File: src/rtl/forward_scoreboard_pkg.sv
// Shared types and helpers for the forwarding scoreboard: pipeline entry layout,
// the hard-wired zero register and the forward-select width function.
package forward_pkg;

  localparam logic [4:0] REG_ZERO = 5'd0;

  typedef struct packed {
    logic       valid;
    logic [4:0] rd;
    logic       regWrite;
    logic       memRead;
  } entry_t;

  function automatic int selWidth(input int depth);
    return $clog2(depth);
  endfunction

endpackage

File: src/rtl/forward_scoreboard_if.sv
// ID-stage query / forward-select bundle between the pipeline (master) and the scoreboard (slave).
// FWD_BRANCH_ID_EN adds id_branch and id_fwd for branch compares resolved in ID.
interface forward_scoreboard_if #(
  parameter int NUM_PORTS = 2,
  parameter int SEL_W     = 2
);
  logic                       ext_stall;
  logic                       flush;
  logic                       id_valid;
  logic [4:0]                 id_rd;
  logic                       id_regwrite;
  logic                       id_memread;
  logic [5*NUM_PORTS-1:0]     q_addr;
  logic [NUM_PORTS-1:0]       q_used;
  logic [SEL_W*NUM_PORTS-1:0] fwd_sel;
  logic                       hazard_stall;
  logic [15:0]                stall_count;
`ifdef FWD_BRANCH_ID_EN
  logic                       id_branch;
  logic [NUM_PORTS-1:0]       id_fwd;

  modport master (
    output ext_stall, flush, id_valid, id_rd, id_regwrite, id_memread, q_addr, q_used, id_branch,
    input  fwd_sel, hazard_stall, stall_count, id_fwd
  );
  modport slave (
    input  ext_stall, flush, id_valid, id_rd, id_regwrite, id_memread, q_addr, q_used, id_branch,
    output fwd_sel, hazard_stall, stall_count, id_fwd
  );
`else
  modport master (
    output ext_stall, flush, id_valid, id_rd, id_regwrite, id_memread, q_addr, q_used,
    input  fwd_sel, hazard_stall, stall_count
  );
  modport slave (
    input  ext_stall, flush, id_valid, id_rd, id_regwrite, id_memread, q_addr, q_used,
    output fwd_sel, hazard_stall, stall_count
  );
`endif
endinterface

File: src/rtl/forward_scoreboard_match.sv
// Youngest-match priority encoder for one ID source port against the in-flight entries.
module forward_match
  import forward_pkg::*;
#(
  parameter int DEPTH = 3,
  parameter int SEL_W = selWidth(DEPTH)
) (
  input  entry_t [DEPTH-1:0] entries,
  input  logic [4:0]         qAddr,
  input  logic               qUsed,
  output logic               hit,
  output logic [SEL_W-1:0]   hitIdx,
  output logic               hitMemRead
);

  logic [DEPTH-1:0] hitVec_s;

  // Per-entry producer match; register 0 is never a producer
  always_comb begin
    hitVec_s = {DEPTH{1'b0}};
    for (int k = 0; k < DEPTH; k++) begin
      hitVec_s[k] = entries[k].valid & entries[k].regWrite & (entries[k].rd != REG_ZERO)
                  & (entries[k].rd == qAddr) & qUsed;
    end
  end

  // Scan oldest to youngest so the youngest hit overwrites older ones
  always_comb begin
    hitIdx     = {SEL_W{1'b0}};
    hitMemRead = 1'b0;
    for (int k = DEPTH - 1; k >= 0; k--) begin
      hitIdx     = hitVec_s[k] ? SEL_W'(k) : hitIdx;
      hitMemRead = hitVec_s[k] ? entries[k].memRead : hitMemRead;
    end
  end

  assign hit = |hitVec_s;

endmodule

File: src/rtl/forward_scoreboard.sv
// Operand-forwarding scoreboard: tracks in-flight destinations, registers EX operand selects
// and requests load-use stalls. Optional FWD_BRANCH_ID_EN adds ID-stage branch forwarding.
module forward_scoreboard
  import forward_pkg::*;
#(
  parameter int NUM_PORTS = 2,
  parameter int DEPTH     = 3,
  parameter int SEL_W     = selWidth(DEPTH)
) (
  input logic                 clk,
  input logic                 rst,
  forward_scoreboard_if.slave sb
);

  localparam logic [SEL_W-1:0] ZERO_SEL = {SEL_W{1'b0}};
  localparam logic [SEL_W-1:0] ONE_SEL  = SEL_W'(1'b1);
  localparam logic [SEL_W-1:0] LAST_IDX = SEL_W'(DEPTH - 1);

  entry_t [DEPTH-1:0]         entries_r;
  logic [SEL_W*NUM_PORTS-1:0] fwdSel_r;
  logic [15:0]                stallCount_r;

  logic [NUM_PORTS-1:0]       hit_s;
  logic [NUM_PORTS-1:0]       hitMemRead_s;
  logic [SEL_W-1:0]           hitIdx_s [NUM_PORTS];
  logic [SEL_W*NUM_PORTS-1:0] fwdSelNext_s;
  logic                       loadUse_s;
  logic                       branchHaz_s;
  logic                       hazard_s;
  logic                       loadEntry_s;

  for (genvar p = 0; p < NUM_PORTS; p++) begin : g_port
    forward_match #(
      .DEPTH (DEPTH),
      .SEL_W (SEL_W)
    ) u_match (
      .entries    (entries_r),
      .qAddr      (sb.q_addr[p*5 +: 5]),
      .qUsed      (sb.q_used[p]),
      .hit        (hit_s[p]),
      .hitIdx     (hitIdx_s[p]),
      .hitMemRead (hitMemRead_s[p])
    );
  end

  // Load-use: the youngest producer is still a load sitting in EX
  always_comb begin
    loadUse_s = 1'b0;
    for (int p = 0; p < NUM_PORTS; p++) begin
      loadUse_s = loadUse_s | (hit_s[p] & (hitIdx_s[p] == ZERO_SEL) & hitMemRead_s[p]);
    end
  end

`ifdef FWD_BRANCH_ID_EN
  logic [NUM_PORTS-1:0] idFwd_s;

  // Branch in ID needs its operands one stage earlier than an ALU op
  always_comb begin
    branchHaz_s = 1'b0;
    idFwd_s     = {NUM_PORTS{1'b0}};
    for (int p = 0; p < NUM_PORTS; p++) begin
      branchHaz_s = branchHaz_s | (sb.id_branch & hit_s[p]
                    & ((hitIdx_s[p] == ZERO_SEL) | ((hitIdx_s[p] == ONE_SEL) & hitMemRead_s[p])));
      idFwd_s[p]  = hit_s[p] & (hitIdx_s[p] == ONE_SEL) & ~hitMemRead_s[p];
    end
  end

  assign sb.id_fwd = idFwd_s;
`else
  assign branchHaz_s = 1'b0;
`endif

  assign hazard_s    = sb.id_valid & ~sb.flush & (loadUse_s | branchHaz_s);
  assign loadEntry_s = sb.id_valid & ~sb.flush & ~hazard_s;

  // Next select: entry k becomes stage k+1 after the shift; a retiring producer reads the RF
  always_comb begin
    fwdSelNext_s = {(SEL_W*NUM_PORTS){1'b0}};
    for (int p = 0; p < NUM_PORTS; p++) begin
      if (loadEntry_s && hit_s[p] && (hitIdx_s[p] != LAST_IDX)) begin
        fwdSelNext_s[p*SEL_W +: SEL_W] = hitIdx_s[p] + ONE_SEL;
      end else begin
        fwdSelNext_s[p*SEL_W +: SEL_W] = ZERO_SEL;
      end
    end
  end

  // Pipeline shift, select and stall-counter registers; freeze holds everything
  always_ff @(posedge clk) begin
    if (rst) begin
      entries_r    <= {DEPTH{entry_t'(7'd0)}};
      fwdSel_r     <= {(SEL_W*NUM_PORTS){1'b0}};
      stallCount_r <= 16'd0;
    end else if (!sb.ext_stall) begin
      for (int k = 1; k < DEPTH; k++) begin
        entries_r[k] <= entries_r[k-1];
      end
      if (loadEntry_s) begin
        entries_r[0] <= '{valid: 1'b1, rd: sb.id_rd, regWrite: sb.id_regwrite, memRead: sb.id_memread};
      end else begin
        entries_r[0] <= entry_t'(7'd0);
      end
      fwdSel_r <= fwdSelNext_s;
      if (hazard_s && (stallCount_r != 16'hFFFF)) begin
        stallCount_r <= stallCount_r + 16'd1;
      end
    end
  end

  assign sb.fwd_sel      = fwdSel_r;
  assign sb.stall_count  = stallCount_r;
  assign sb.hazard_stall = hazard_s;

endmodule

File: src/flat_wrapper.sv
// flat-port wrapper written by rule: the top's interface ports become plain ports
module forward_scoreboard_flat import forward_pkg::*;
#(
  parameter int NUM_PORTS = 2,
  parameter int DEPTH     = 3,
  parameter int SEL_W     = selWidth(DEPTH)
)
  (clk, rst, sb_ext_stall, sb_flush, sb_id_valid, sb_id_rd, sb_id_regwrite, sb_id_memread, sb_q_addr, sb_q_used, sb_fwd_sel, sb_hazard_stall, sb_stall_count);
  forward_scoreboard_if #(.NUM_PORTS(NUM_PORTS), .SEL_W(SEL_W)) sb_i ();
  input logic clk;
  input logic rst;
  input wire logic [$bits(sb_i.ext_stall)-1:0] sb_ext_stall;
  input wire logic [$bits(sb_i.flush)-1:0] sb_flush;
  input wire logic [$bits(sb_i.id_valid)-1:0] sb_id_valid;
  input wire logic [$bits(sb_i.id_rd)-1:0] sb_id_rd;
  input wire logic [$bits(sb_i.id_regwrite)-1:0] sb_id_regwrite;
  input wire logic [$bits(sb_i.id_memread)-1:0] sb_id_memread;
  input wire logic [$bits(sb_i.q_addr)-1:0] sb_q_addr;
  input wire logic [$bits(sb_i.q_used)-1:0] sb_q_used;
  output wire logic [$bits(sb_i.fwd_sel)-1:0] sb_fwd_sel;
  output wire logic [$bits(sb_i.hazard_stall)-1:0] sb_hazard_stall;
  output wire logic [$bits(sb_i.stall_count)-1:0] sb_stall_count;
  assign sb_i.ext_stall = sb_ext_stall;
  assign sb_i.flush = sb_flush;
  assign sb_i.id_valid = sb_id_valid;
  assign sb_i.id_rd = sb_id_rd;
  assign sb_i.id_regwrite = sb_id_regwrite;
  assign sb_i.id_memread = sb_id_memread;
  assign sb_i.q_addr = sb_q_addr;
  assign sb_i.q_used = sb_q_used;
  assign sb_fwd_sel = sb_i.fwd_sel;
  assign sb_hazard_stall = sb_i.hazard_stall;
  assign sb_stall_count = sb_i.stall_count;
  forward_scoreboard #(.NUM_PORTS(NUM_PORTS), .DEPTH(DEPTH), .SEL_W(SEL_W)) u_core (.clk(clk), .rst(rst), .sb(sb_i));
endmodule
File: config.mk
export PLATFORM = ihp-sg13g2
export DESIGN_NAME = forward_scoreboard_flat
export DESIGN_NICKNAME = d
export VERILOG_FILES = /design/src/rtl/forward_scoreboard_pkg.sv /design/src/rtl/forward_scoreboard_if.sv /design/src/rtl/forward_scoreboard_match.sv /design/src/rtl/forward_scoreboard.sv /design/src/flat_wrapper.sv
export SDC_FILE = /design/constraint.sdc
export NUM_CORES = 1
export LEC_CHECK = 0
export ABC_AREA = 1
export ABC_CLOCK_PERIOD_IN_PS = 2000
export BUFFER_PORTS_ARGS = -buffer_cell sg13g2_buf_4
export CAP_MARGIN = 5
export CORE_MARGIN = 20
export CORE_UTILIZATION = 54
export DETAILED_ROUTE_END_ITERATION = 10
export PLACE_DENSITY = 0.8
export SETUP_SLACK_MARGIN = 0.3
export SYNTH_ARGS = -nofsm -noshare
export SYNTH_HDL_FRONTEND = slang
export SYNTH_SLANG_ARGS = --single-unit
File: constraint.sdc
create_clock -name clk -period 2 [get_ports clk]
set_clock_uncertainty 0.2 [all_clocks]
set_input_delay 0.3 -clock clk [delete_from_list [all_inputs] [get_ports clk]]
set_output_delay 0.3 -clock clk [all_outputs]
set_load 0.005 [all_outputs]
* Word level (Yosys, flattened, before mapping)
Index checks and enable logic that the tools add are counted.
Storage, ports and cells: input port bits 24, logic and storage cells 83, output and inout bits 21, register bits 44
Cells by class: muxes and demuxes 15, add/sub/neg operators 3, bitwise gates (word level) 29, eq/ne operators 9, reduce and logical (&&, ||, !) cells 13
Operators with widths (number):
- 5-bit equality test | 6
- 1-bit bitwise AND | 25
- 16-bit by 1-bit adder with 16-bit output (second input constant) | 1
- 2-bit 2-to-1 mux | 8
- 16-bit inequality test (second input constant) | 1
- 5-bit nonzero test | 3
- 8-bit 2-to-1 mux | 1
- 1-bit 2-to-1 mux | 6
- 3-bit OR reduction | 2
- 1-bit logical AND | 5
- 2-bit by 1-bit adder with 2-bit output (second input constant) | 2
- 2-bit logical NOT | 2
- 2-bit inequality test (second input constant) | 2
- 1-bit NOT | 3
- 2-bit AND reduction | 1
- 1-bit bitwise OR | 1

* Depth between registers and ports, before layout
Gate-level depths: netlist of the first run.
depth in word-level cells 17, mapped depth 12, depth with buffers taken out 12

* By module
From an unflattened synthesis of the first run, not the netlist that was laid out.
Unflattened totals: cells, all modules 430, area, all modules 5366.7 um^2
Modules (own cells, without submodules):
- forward_scoreboard | cells an instance 242, seq. area each 2155.5 um^2, area an instance 3831.7 um^2, times used 1
- forward_match | cells an instance 94, seq. area each 0.0 um^2, area an instance 767.5 um^2, times used 2

* Worst setup path before layout of the first run
OpenSTA, ideal clock, no wires.
path kind reg-to-reg, start reg u_core.stallCount_r[1], in the netlist u_core.sb.stall_count[1], end reg u_core.stallCount_r[10], in the netlist u_core.sb.stall_count[10], library setup time 0.126 ns, data arrival time 1.356 ns, path buffers 1, period minus slack after synthesis 1.682 ns, stages on the path, launching flop included 12, required time 1.674 ns, slack 0.318 ns, path through dfrbpq_1 nand2_2 nor3_2 nand4_1 nor3_2 nand3_1 nor3_2 nand3_1 buf_4 nand2_2 nand2_1 a21oi_2
On the way: longest elaborated chain between the ends 3, elaborated cells between the ends (all ways) 4, classes of those cells add/sub: 1; eq/ne: 1; reduce/logical: 2
RTL lines:
- from (decl) | line forward_scoreboard.sv:21 | logic [15:0] stallCount_r;
- from (signal assigned) | line forward_scoreboard.sv:105 | stallCount_r <= stallCount_r + 16'd1;
- branches (longest 3 deep; another with 16-bit by 1-bit adder with 16-bit output)
Parallel ways; which one is timed is not known. A chain may end at the register's enable or synchronous reset.

* Final worst setup path of the first run
start reg u_core.entries_r[3] (netlist name), end reg u_core.fwdSel_r[0], in the netlist u_core.sb.fwd_sel[0]
On the way: longest elaborated chain between the ends 15, elaborated cells between the ends (all ways) 29, classes of those cells add/sub: 1; eq/ne: 3; mux: 5; bitwise: 13; reduce/logical: 7
RTL lines:
- from (decl) | line forward_scoreboard.sv:19 | entry_t [DEPTH-1:0] entries_r;
- from (signal assigned) | line forward_scoreboard.sv:91 | entries_r <= {DEPTH{entry_t'(7'd0)}};
- from (signal, indexed assignment) | line forward_scoreboard.sv:96 | entries_r[k] <= entries_r[k-1];
- 5-bit nonzero test | line forward_scoreboard_match.sv:22 | hitVec_s[k] = entries[k].valid & entries[k].regWrite & (entries[k].rd != REG_ZERO)
- 1-bit bitwise AND | line forward_scoreboard_match.sv:22
- 1-bit bitwise AND (2 in a row) | line forward_scoreboard_match.sv:23 | & (entries[k].rd == qAddr) & qUsed;
- 2-bit 2-to-1 mux | line forward_scoreboard_match.sv:32 | hitIdx = hitVec_s[k] ? SEL_W'(k) : hitIdx;
- 2-bit logical NOT | line forward_scoreboard.sv:50 | loadUse_s = loadUse_s | (hit_s[p] & (hitIdx_s[p] == ZERO_SEL) & hitMemRead_s[p]);
- 1-bit bitwise AND (2 in a row) | line forward_scoreboard.sv:50
- 1-bit bitwise OR | line forward_scoreboard.sv:50
- 1-bit bitwise AND | line forward_scoreboard.sv:73 | assign hazard_s = sb.id_valid & ~sb.flush & (loadUse_s | branchHaz_s);
- 1-bit NOT | line forward_scoreboard.sv:74 | assign loadEntry_s = sb.id_valid & ~sb.flush & ~hazard_s;
- 1-bit bitwise AND | line forward_scoreboard.sv:74
- 1-bit logical AND (2 in a row) | line forward_scoreboard.sv:80 | if (loadEntry_s && hit_s[p] && (hitIdx_s[p] != LAST_IDX)) begin
- 2-bit 2-to-1 mux * | line forward_scoreboard.sv:80
- to (signal assigned) | line forward_scoreboard.sv:92 | fwdSel_r <= {(SEL_W*NUM_PORTS){1'b0}};
- to (signal assigned) | line forward_scoreboard.sv:103 | fwdSel_r <= fwdSelNext_s;
- to (decl) | line forward_scoreboard.sv:20 | logic [SEL_W*NUM_PORTS-1:0] fwdSel_r;
Every way passes the cells marked *; elsewhere a longest branch is shown, timed or not.

==> results of run 1 <==
## power by group
part / internal (mW) / switching, mW / total, mW
sequential: 0.959 / 0.00734 / 0.966
clock: 0.172 / 0.171 / 0.343
combinational: 0.0474 / 0.0530 / 0.100
## cells in the mapped netlist, types with 2 or more instances
master | instances | area (µm²)
a21oi_1 | 26 | 236
a21oi_2 | 6 | 87.1
a22oi_1 | 8 | 86.8
buf_1 | 7 | 50.8
dfrbpq_1 | 35 | 1710
inv_1 | 29 | 158
nand2_1 | 36 | 261
nand2_2 | 2 | 21.8
nand2b_1 | 3 | 27.2
nand3_1 | 16 | 145
nand3b_1 | 2 | 25.4
nand4_1 | 4 | 43.5
nor2_1 | 23 | 167
nor2b_1 | 8 | 72.6
nor3_1 | 5 | 45.4
nor3_2 | 4 | 65.3
nor4_1 | 3 | 32.7
o21ai_1 | 10 | 90.7
xnor2_1 | 12 | 174
xor2_1 | 7 | 102
## final cells by class
cell class                 instances  area, µm²  area share [%]
sequential                        35       1730            30.9
timing repair buffer             126       1440            25.7
clock inverter                     5       27.2           0.486
clock buffer                       9        131            2.33
multi-input combinational        176       1850            33.0
tie                               35        254            4.53
inverter                          29        174            3.11
## timing repair
action | CTS | global route
endpoints found under the setup margin | 17 | 29
hold buffers | 0 | 0
gates resized for setup | 37 | 39
pin swaps | 16 | 39
endpoints found under the hold margin | 0 | 0
setup buffers | 36 | 27
## placed cells by master, fill, tap and decap left out, drive strengths merged, types with 4 or more instances in the layout
cell type,netlist,layout
nand2,38,38
o21ai,10,10
nor3,9,9
nor2,24,24
a21oi,32,32
inv,29,34
tiehi,1,35
buf,9,135
nor2b,8,8
a22oi,8,8
dfrbpq,35,35
xnor2,12,12
nand3,16,16
nand4,4,4
xor2,7,7
## registers in the layout, summed over array words and instances, names as in the netlist
| signal | flops |
|---|---|
| u_core.sb.stall_count | 16 |
| u_core.entries_r | 15 |
| u_core.sb.fwd_sel | 4 |
## metrics by stage
step                total power [mW]  TNS (ns)  utilization [%]  hold slack (ns)  cells
global route                    1.45   -0.0440             86.0           0.0449    415
finish                          1.41         0             86.0           0.0621    415
global placement                1.06         0             70.8           0.0847    338
floorplan                       1.02         0                -           0.0707    284
CTS                             1.40         0             79.9           0.0551    388
detailed placement              1.06         0             70.8           0.0887    338
## worst max-delay path by stage
| stage | startpoint | end | slack (ns) |
|---|---|---|---|
| final | u_core.entries_r[3]$_SDFFE_PP0N_ | u_core.sb.fwd_sel[0]$_SDFFE_PP0N_ | 0.04 |
| after global routing | u_core.entries_r[3]$_SDFFE_PP0N_ | u_core.sb.fwd_sel[0]$_SDFFE_PP0N_ | -0.04 |
| after CTS | u_core.entries_r[5]$_SDFFE_PP0N_ | u_core.sb.fwd_sel[0]$_SDFFE_PP0N_ | 0.18 |
| after detailed placement | u_core.sb.stall_count[1]$_SDFFE_PP0P_ | u_core.sb.stall_count[5]$_SDFFE_PP0P_ | 0.02 |
| after global placement | u_core.sb.stall_count[1]$_SDFFE_PP0P_ | u_core.sb.stall_count[2]$_SDFFE_PP0P_ | 0.04 |
| after floorplan | u_core.sb.stall_count[1]$_SDFFE_PP0P_ | u_core.sb.stall_count[10]$_SDFFE_PP0P_ | 0.32 |
## cells by family after synthesis
family                    Yosys count
and+or+nand+nor                   107
AOI/OAI and AO/OA                  50
DFF                                35
other                               1
buffers and inverters              38
xor gates and xnor gates           19
## layer usage
layer   GRT usage (%)  vias up
Metal4              0        0
Metal3           11.0      140
Metal2           21.4     1024
Metal1              -     1147
Metal5              0        -
## worst reg2reg max path: stages (launching register included)
cell	delay, ns
dfrbpq_1	0.23
xor2_1	0.13
nor2_1	0.09
nand3_1	0.13
buf_1	0.10
buf_1	0.06
buf_1	0.07
buf_2	0.08
buf_1	0.07
buf_1	0.07
buf_1	0.06
buf_1	0.06
buf_1	0.07
buf_1	0.08
buf_1	0.07
buf_2	0.08
nand3b_1	0.10
a21oi_1	0.08
==> impl_results.md, run 1 <==
* Final #Nets at 436
* Hold Vio Cnt, Final at 0
* Worst-path clk slew at 0.04 ns
* Critical path, cell by cell: xor2_1 > nor2_1 > nand3_1 > buf_1 > buf_1 > buf_1 > buf_2 > buf_1 > buf_1 > buf_1 > buf_1 > buf_1 > buf_1 > buf_1 > buf_2 > nand3b_1 > a21oi_1
* Slowest cell on crit path: dfrbpq_1
* Status: completed
* Via count at 2311
* First-pass GRT wire length at 12900 µm
* Post-synthesis xor/xnor area fraction at 7.53%
* Hold EP: u_core.entries_r[2]$_SDFFE_PP0N_
* Worst hold-check path type: input pin to flip-flop
* CP Class: flip-flop to flip-flop
* Worst EP required at 1.90 ns
* Residual DRC at 0
* Die Ht at 122 µm
* Initial antenna violation count at 0
* Max Used Layer: Metal4
* Worst Tran Pin Value at 0.230 ns
* Critical Path AT at 1.86 ns
* Lkg Pwr at 105 nW
* GRT overflow at 0
* Crit path capture type: flip-flop
* Setup-failing EPs final at 0
* Clock latency on the worst-skew pair at 0.22 ns
* Share of layout cells above drive strength 1 at 32.8%
* Core Rows at 21
* Chip Width at 122 µm
* Synth cell types at 24
* Synth warnings at 1
* WL/cell at 23.1 µm
* Dpl hpwl at 5670 µm
* Post-DRT Antenna Nets at 0
* Worst Setup Slack, final at 0.0395 ns
* Reg2reg setup slack at 0.04 ns
* First-pass DRT Iterations at 4
* Crit Path Max Fanout at 5
* Final Cycle Share at 98.0%
* Pre-CTS WS at 0.0161 ns
* Primary FF master, synth: dfrbpq_1
* CTS tree: built
* Largest net degree at the start of global routing at 9
* Area added between synthesis and finish at 52.9%
* Tap Count at 0
* Slew headroom at 90.8%
* RSZ-0062 raised after global routing: yes
* Vias in the first global route at 2127
* Power Density at 252 nW/µm²
* Worst-case clock buffer depth at 2
* Flops & latches, synth at 35
* DR iter-0 viols at 243
* GRT Resource Usage Total at 7.79%
* Crit path time final at 1.96 ns
* Metal4 WL at 975 µm
* Compound-Gate Fraction of Synth Area at 13.7%
* R2R Path Start: u_core.entries_r[3]$_SDFFE_PP0N_
* CP top delay family: buffers and inverters
* Reg2Reg Capture Point: u_core.sb.fwd_sel[0]$_SDFFE_PP0N_
* Initial Utilization at 56.2%
* Die area at 15000 µm²
* Hold depth at 3
* Filler cells at 219
* Crit. path cell count at 17
* Fmax at 0.510 GHz
* Clock sink total at 35
* Avg Inst Size Synth at 14.7 µm²
* PortBufs at 44
* Max incr delay on CP at 0.23 ns
* Post-Route WL at 9600 µm
* Root Driver: buf_4
* Drt via density at 5.57
* WP buf/inv at 12
* Dpl cell area at 4610 µm²
* Wire length on Metal2 at 4990 µm
* Pins over their fanout limit at 0
* Ports at 45
* Fin. max-slew vios at 0
* Register area share after synthesis at 46.8%
* Final RePlAce weighted congestion at 0.495
* Worst setup SP type: flip-flop
* Floorplan core area at 6520 µm²
* Simple-Gate Fraction of Synth Area at 25.1%
* Final instance area at 5600 µm²
* Cell mode on critical path: buf_1
* Largest family of logic cells by synthesized area: simple AND/OR/NAND/NOR gates
* Routed wl Metal3 at 3640 µm
* Mux contribution to synthesized area at 0%
* Peak VDD IR at 2200 µV
* Number of max-cap violations at 0
* Hold Path Origin: sb_id_rd[0]
* Total CTS buffers at 9
* Post-Synthesis Cells at 250
* Depth of the worst register-to-register path at 17
* Antenna Cells at 0
* H-tree Lvls at 3
* Mapped Area at 3660 µm²
Note: power is estimated with default switching activity, not from simulation.
==> inputs of run 2 (changes only) <==
CORE_ASPECT_RATIO = 0.8   (was not set)
==> impl_results.md, run 2 (synthesis gave the netlist of run 1 again) <==
* Status: completed
* Via count at 2151
* Hold Vio Cnt, Final at 0
* Hold EP: u_core.entries_r[0]$_SDFFE_PP0N_
* CP top delay family: buffers and inverters
* Power Density at 265 nW/µm²
* Max reg flops at 16
* Worst Tran Pin Value at 0.244 ns
* GRT overflow at 0
* First-pass GRT wire length at 13300 µm
* Routed wl Metal3 at 3810 µm
* Pre-CTS WS at 0.0726 ns
* Pint at 1.18 mW
* Crit path capture type: flip-flop
* Area added between synthesis and finish at 45.7%
* Ports at 45
* Metal4 WL at 510 µm
* Hold Path Origin: sb_id_memread
* Reg2reg setup slack at 0.17 ns
* Largest net degree at the start of global routing at 9
* Clock latency on the worst-skew pair at 0.23 ns
* Crit Path Max Fanout at 2
* Post-Route WL at 9120 µm
* Die Ht at 114 µm
* Clk pwr share at 24.8%
* Wire length on Metal2 at 4790 µm
* Tap Count at 0
* Root Driver: buf_4
* R2R Path Start: u_core.sb.stall_count[1]$_SDFFE_PP0P_
* Initial Utilization at 58.7%
* Worst Setup Slack, final at 0.170 ns
* Share of layout cells above drive strength 1 at 31.6%
* Sequential cell fraction of total power at 68.3%
* Final RePlAce weighted congestion at 0.489
* Vias in the first global route at 2120
* Number of max-cap violations at 0
* Die area at 15000 µm²
* Cell mode on critical path: buf_1
* Reg2Reg Capture Point: u_core.sb.stall_count[3]$_SDFFE_PP0P_
* Slowest cell on crit path: dfrbpq_2
* CTS tree: built
* Most common cell after layout, fill and taps aside: buf_4
* Slew headroom at 90.3%
* Setup TNS at 0 ns
* WL/cell at 23.2 µm
* Net switching power of the design at 0.240 mW
* Final Cycle Share at 91.5%
* Critical path, cell by cell: nand2_2 > buf_1 > buf_1 > buf_1 > buf_1 > buf_1 > buf_1 > buf_1 > buf_1 > buf_2 > buf_1 > buf_2 > o21ai_1 > nor2b_2 > nand3_1 > a21oi_2
* Logic pwr share at 6.9%
* Drt via density at 5.47
* PortBufs at 44
* H-tree Lvls at 3
* Peak VDD IR at 2650 µV
* GRT Resource Usage Total at 8.08%
* Floorplan core area at 6240 µm²
* Depth of the worst register-to-register path at 16
* Max incr delay on CP at 0.20 ns
* Switching share of power at 16.9%
* Hold depth at 3
* Worst-case clock buffer depth at 2
* Fin. max-slew vios at 0
* Filler cells at 221
* Most frequent cells in the layout: 53 x buf_4, 41 x buf_1, 35 x tiehi
* Fmax at 0.546 GHz
* Critical Path AT at 1.73 ns
* Worst EP required at 1.90 ns
* Clock sink total at 35
* Multi-input gate area at 1810 µm²
* Worst-path clk slew at 0.05 ns
* Setup-failing EPs final at 0
* Lkg Pwr at 99.5 nW
* Fin Hold WS at 0.0603 ns
* Dpl hpwl at 6210 µm
* Pins over their fanout limit at 0
* Initial antenna violation count at 0
* Post-DRT Antenna Nets at 0
* Core Rows at 18
* Critical Path Start: u_core.sb.stall_count[1]$_SDFFE_PP0P_
* Final #Nets at 414
* Residual DRC at 0
* Chip Width at 132 µm
* Antenna Cells at 0
* First-pass DRT Iterations at 4
* CP Class: flip-flop to flip-flop
* Worst hold-check path type: input pin to flip-flop
* Post-route insts no fill at 393
* Crit path time final at 1.83 ns
* WP buf/inv at 11
* Worst setup SP type: flip-flop
* DR iter-0 viols at 191
* Placed Cells at 340
* FF+latch area at 1730 µm²
* RSZ-0062 raised after global routing: yes
* Total CTS buffers at 9
-- run 2: cell types whose count changed in the layout (fill, tap and decap cells not counted), sizes merged --
cell	delta
buf	-22
-- run 2: cell type report --
class | count | share of cell area (%)
clock buffer | 9 | 2.45
clock inverter | 5 | 0.510
sequential | 35 | 32.4
tie | 35 | 4.76
inverter | 29 | 3.06
timing repair buffer | 104 | 22.8
multi-input combinational | 176 | 34.0
-- run 2: worst max-delay path by stage --
stage	end	slack, ns	depth (start not counted)
2_1_floorplan	u_core.sb.stall_count[10]$_SDFFE_PP0P_	0.32	11
3_3_place_gp	u_core.sb.stall_count[9]$_SDFFE_PP0P_	0.13	12
3_5_place_dp	u_core.sb.stall_count[3]$_SDFFE_PP0P_	0.07	11
4_1_cts	sb_hazard_stall	0.21	8
5_1_grt	u_core.sb.stall_count[3]$_SDFFE_PP0P_	0.05	16
6_report	u_core.sb.stall_count[3]$_SDFFE_PP0P_	0.17	16
-- run 2: stage by stage --
step                      util [%]  total power, mW  instance area, µm²
after global routing          85.5             1.45                5340
after global placement        74.2             1.06                4630
final                         85.5             1.42                5340
after CTS                     82.3             1.41                5140
after detailed placement      74.2             1.07                4630
after floorplan                  -             1.02                3910
-- run 2: power groups by stage --
stage	combinational (mW)	sequential, mW	clock [mW]
2_1_floorplan	0.0475	0.974	0
3_3_place_gp	0.0852	0.977	0
3_5_place_dp	0.0879	0.977	0
4_1_cts	0.0902	0.967	0.356
5_1_grt	0.105	0.968	0.381
6_report	0.0976	0.967	0.351
-- run 2: worst register-to-register path: cells and delay by family (launching register included) --
family                 cells  stage delay [ns]
buffers and inverters     11             0.80
and+or+nand+nor            3             0.33
DFF                        1             0.20
AOI/OAI and AO/OA          2             0.19
-- run 2: per-layer routing --
metal | vias up | part of all wire, % | GRT usage [%]
Metal4 | 2 | 5.6 | 0.130
Metal1 | 1101 | - | -
Metal5 | - | 0.099 | 0
Metal2 | 954 | 53 | 21.0
Metal3 | 94 | 42 | 12.5
-- run 2: timing repair --
item / 4_1_cts / 5_1_grt
hold buffers: 0 / 0
resized for setup: 34 / 25
endpoints found under the hold margin: 0 / 0
endpoints found under the setup margin: 17 / 25
setup buffers: 29 / 10
pin swaps: 20 / 23
==> inputs of run 3 (changes only) <==
CORE_MARGIN = not set   (was 20)
RECOVER_POWER = 50   (was not set)
==> impl_results.md, run 3 (synthesis gave the netlist of run 1 again) <==
* Status: finished with violations
* Failing checks: setup timing
* Post-DRT Antenna Nets at 0
* Reg2Reg Capture Point: u_core.sb.stall_count[7]$_SDFFE_PP0P_
* Final RePlAce weighted congestion at 0.484
* Filler cells at 224
* Critical path, cell by cell: inv_1 > nor3_2 > nand4_1 > buf_1 > buf_1 > buf_2 > buf_2 > buf_1 > buf_1 > buf_1 > buf_2 > buf_1 > buf_1 > buf_1 > buf_1 > buf_2 > nor2_2 > nand3_1 > buf_4 > nand2_2 > nor2_2
* Fin. max-slew vios at 0
* Ports at 45
* DR iter-0 viols at 230
* WL/cell at 27.6 µm
* Pins over their fanout limit at 0
* Via count at 2539
* Clock latency on the worst-skew pair at 0.23 ns
* RSZ-0062 raised after global routing: yes
* FF+latch area at 1730 µm²
* Worst EP required at 1.92 ns
* Fmax at 0.443 GHz
* Dpl cell area at 4590 µm²
* Crit Path Max Fanout at 3
* Worst setup SP type: flip-flop
* Max reg flops at 16
* Placed Cells at 337
* Floorplan core area at 6580 µm²
* Crit path capture type: flip-flop
* Max incr delay on CP at 0.21 ns
* Tap Count at 0
* Final instance area at 5510 µm²
* Largest net degree at the start of global routing at 9
* Initial Utilization at 55.6%
* First-pass GRT wire length at 15600 µm
* GRT overflow at 0
* R2R Path Start: u_core.sb.stall_count[3]$_SDFFE_PP0P_
* CP Class: flip-flop to flip-flop
* Hold depth at 3
* WP buf/inv at 15
* Residual DRC at 0
* Lkg Pwr at 113 nW
* CTS tree: built
* Die area at 13800 µm²
* Clock sink total at 35
* Vias in the first global route at 2399
* PortBufs at 44
* Drt via density at 6.09
* Critical Path Start: u_core.sb.stall_count[3]$_SDFFE_PP0P_
* First-pass DRT Iterations at 5
* Worst-case clock buffer depth at 2
* Worst Setup Slack, final at -0.259 ns
* Most frequent cells in the layout: 61 x buf_1, 44 x buf_4, 35 x tiehi
* Initial antenna violation count at 0
* Final Cycle Share at 113%
* Post-Route WL at 11500 µm
* Depth of the worst register-to-register path at 21
* Cell mode on critical path: buf_1
* Core Rows at 19
* Critical Path AT at 2.17 ns
* GRT Resource Usage Total at 10.1%
* Fin Hold WS at 0.0580 ns
* Post-route insts no fill at 417
* Crit path time final at 2.26 ns
* Number of max-cap violations at 0
* CP top delay family: buffers and inverters
* Hold Path Origin: sb_id_rd[0]
* Worst hold-check path type: input pin to flip-flop
* Slew headroom at 86.9%
* Final #Nets at 438
* Antenna Cells at 0
* Area added between synthesis and finish at 50.5%
* Most common cell after layout, fill and taps aside: buf_1
* Reg2reg setup slack at -0.26 ns
* Multi-input gate area at 1830 µm²
* Worst Tran Pin Value at 0.329 ns
* Setup-failing EPs final at 14
* Hold Vio Cnt, Final at 0
* Worst-path clk slew at 0.04 ns
* Hold EP: u_core.entries_r[2]$_SDFFE_PP0N_
* H-tree Lvls at 3
* Peak VDD IR at 4730 µV
* Share of layout cells above drive strength 1 at 29.0%
* Die Ht at 109 µm
* Power Density at 260 nW/µm²
* Root Driver: buf_4
* Total CTS buffers at 9
* Slowest cell on crit path: dfrbpq_2
* Dpl hpwl at 5560 µm
* Chip Width at 127 µm
run 3: cell types whose count changed in the layout (fill, tap and decap cells not counted), sizes merged:
cell / change
buf: +15
dlygate4sd2: +9
run 3: worst max-delay path by stage:
stage                                                        end  slack (ns)  cells after the start
after floorplan           u_core.sb.stall_count[10]$_SDFFE_PP0P_        0.32                     11
after global placement     u_core.sb.stall_count[8]$_SDFFE_PP0P_       -0.04                     12
after detailed placement   u_core.sb.stall_count[8]$_SDFFE_PP0P_       -0.01                     12
after CTS                 u_core.sb.stall_count[12]$_SDFFE_PP0P_        0.12                     14
after global routing       u_core.sb.stall_count[7]$_SDFFE_PP0P_       -0.37                     21
final                      u_core.sb.stall_count[7]$_SDFFE_PP0P_       -0.26                     21
run 3: metrics by stage:
stage          util, %  power [mW]  TNS (ns)  setup WS [ns]
2_1_floorplan        -        1.02         0          0.318
6_report          83.7        1.43     -1.34         -0.259
3_3_place_gp      69.8        1.06   -0.0997        -0.0384
4_1_cts           80.9        1.41         0          0.118
3_5_place_dp      69.8        1.06   -0.0184        -0.0136
5_1_grt           83.7        1.47     -2.88         -0.367
run 3: tightest hold or removal path: cells and delay by family:
| kind | cells | cell delay, ns |
|---|---|---|
| buf+inv | 1 | 0.06 |
| compound gates | 1 | 0.06 |
| simple gates | 1 | 0.03 |
run 3: per-layer routing:
metal | wire, µm | GRT usage (%) | vias up
Metal1 | - | - | 1143
Metal5 | 74 | 0 | -
Metal2 | 5210 | 24.4 | 1134
Metal4 | 1640 | 1.70 | 13
Metal3 | 4580 | 15.4 | 249
run 3: area by class of cell:
type	instances	share of cell area [%]
timing repair buffer	128	25.0
clock inverter	5	0.494
inverter	29	3.03
clock buffer	9	2.37
tie	35	4.61
multi-input combinational	176	33.1
sequential	35	31.4
run 3: where the power goes:
group | total [mW] | switching, mW | internal (mW)
registers | 0.968 | 0.00917 | 0.959
logic | 0.107 | 0.0627 | 0.0448
clock network | 0.358 | 0.186 | 0.173
total | 1.43 | 0.258 | 1.18
run 3: repair_timing:
item / 4_1_cts / 5_1_grt
setup endpoints to repair: 17 / 27
pin swaps: 15 / 22
hold buffers: 0 / 0
resized for setup: 36 / 34
setup buffers: 58 / 8
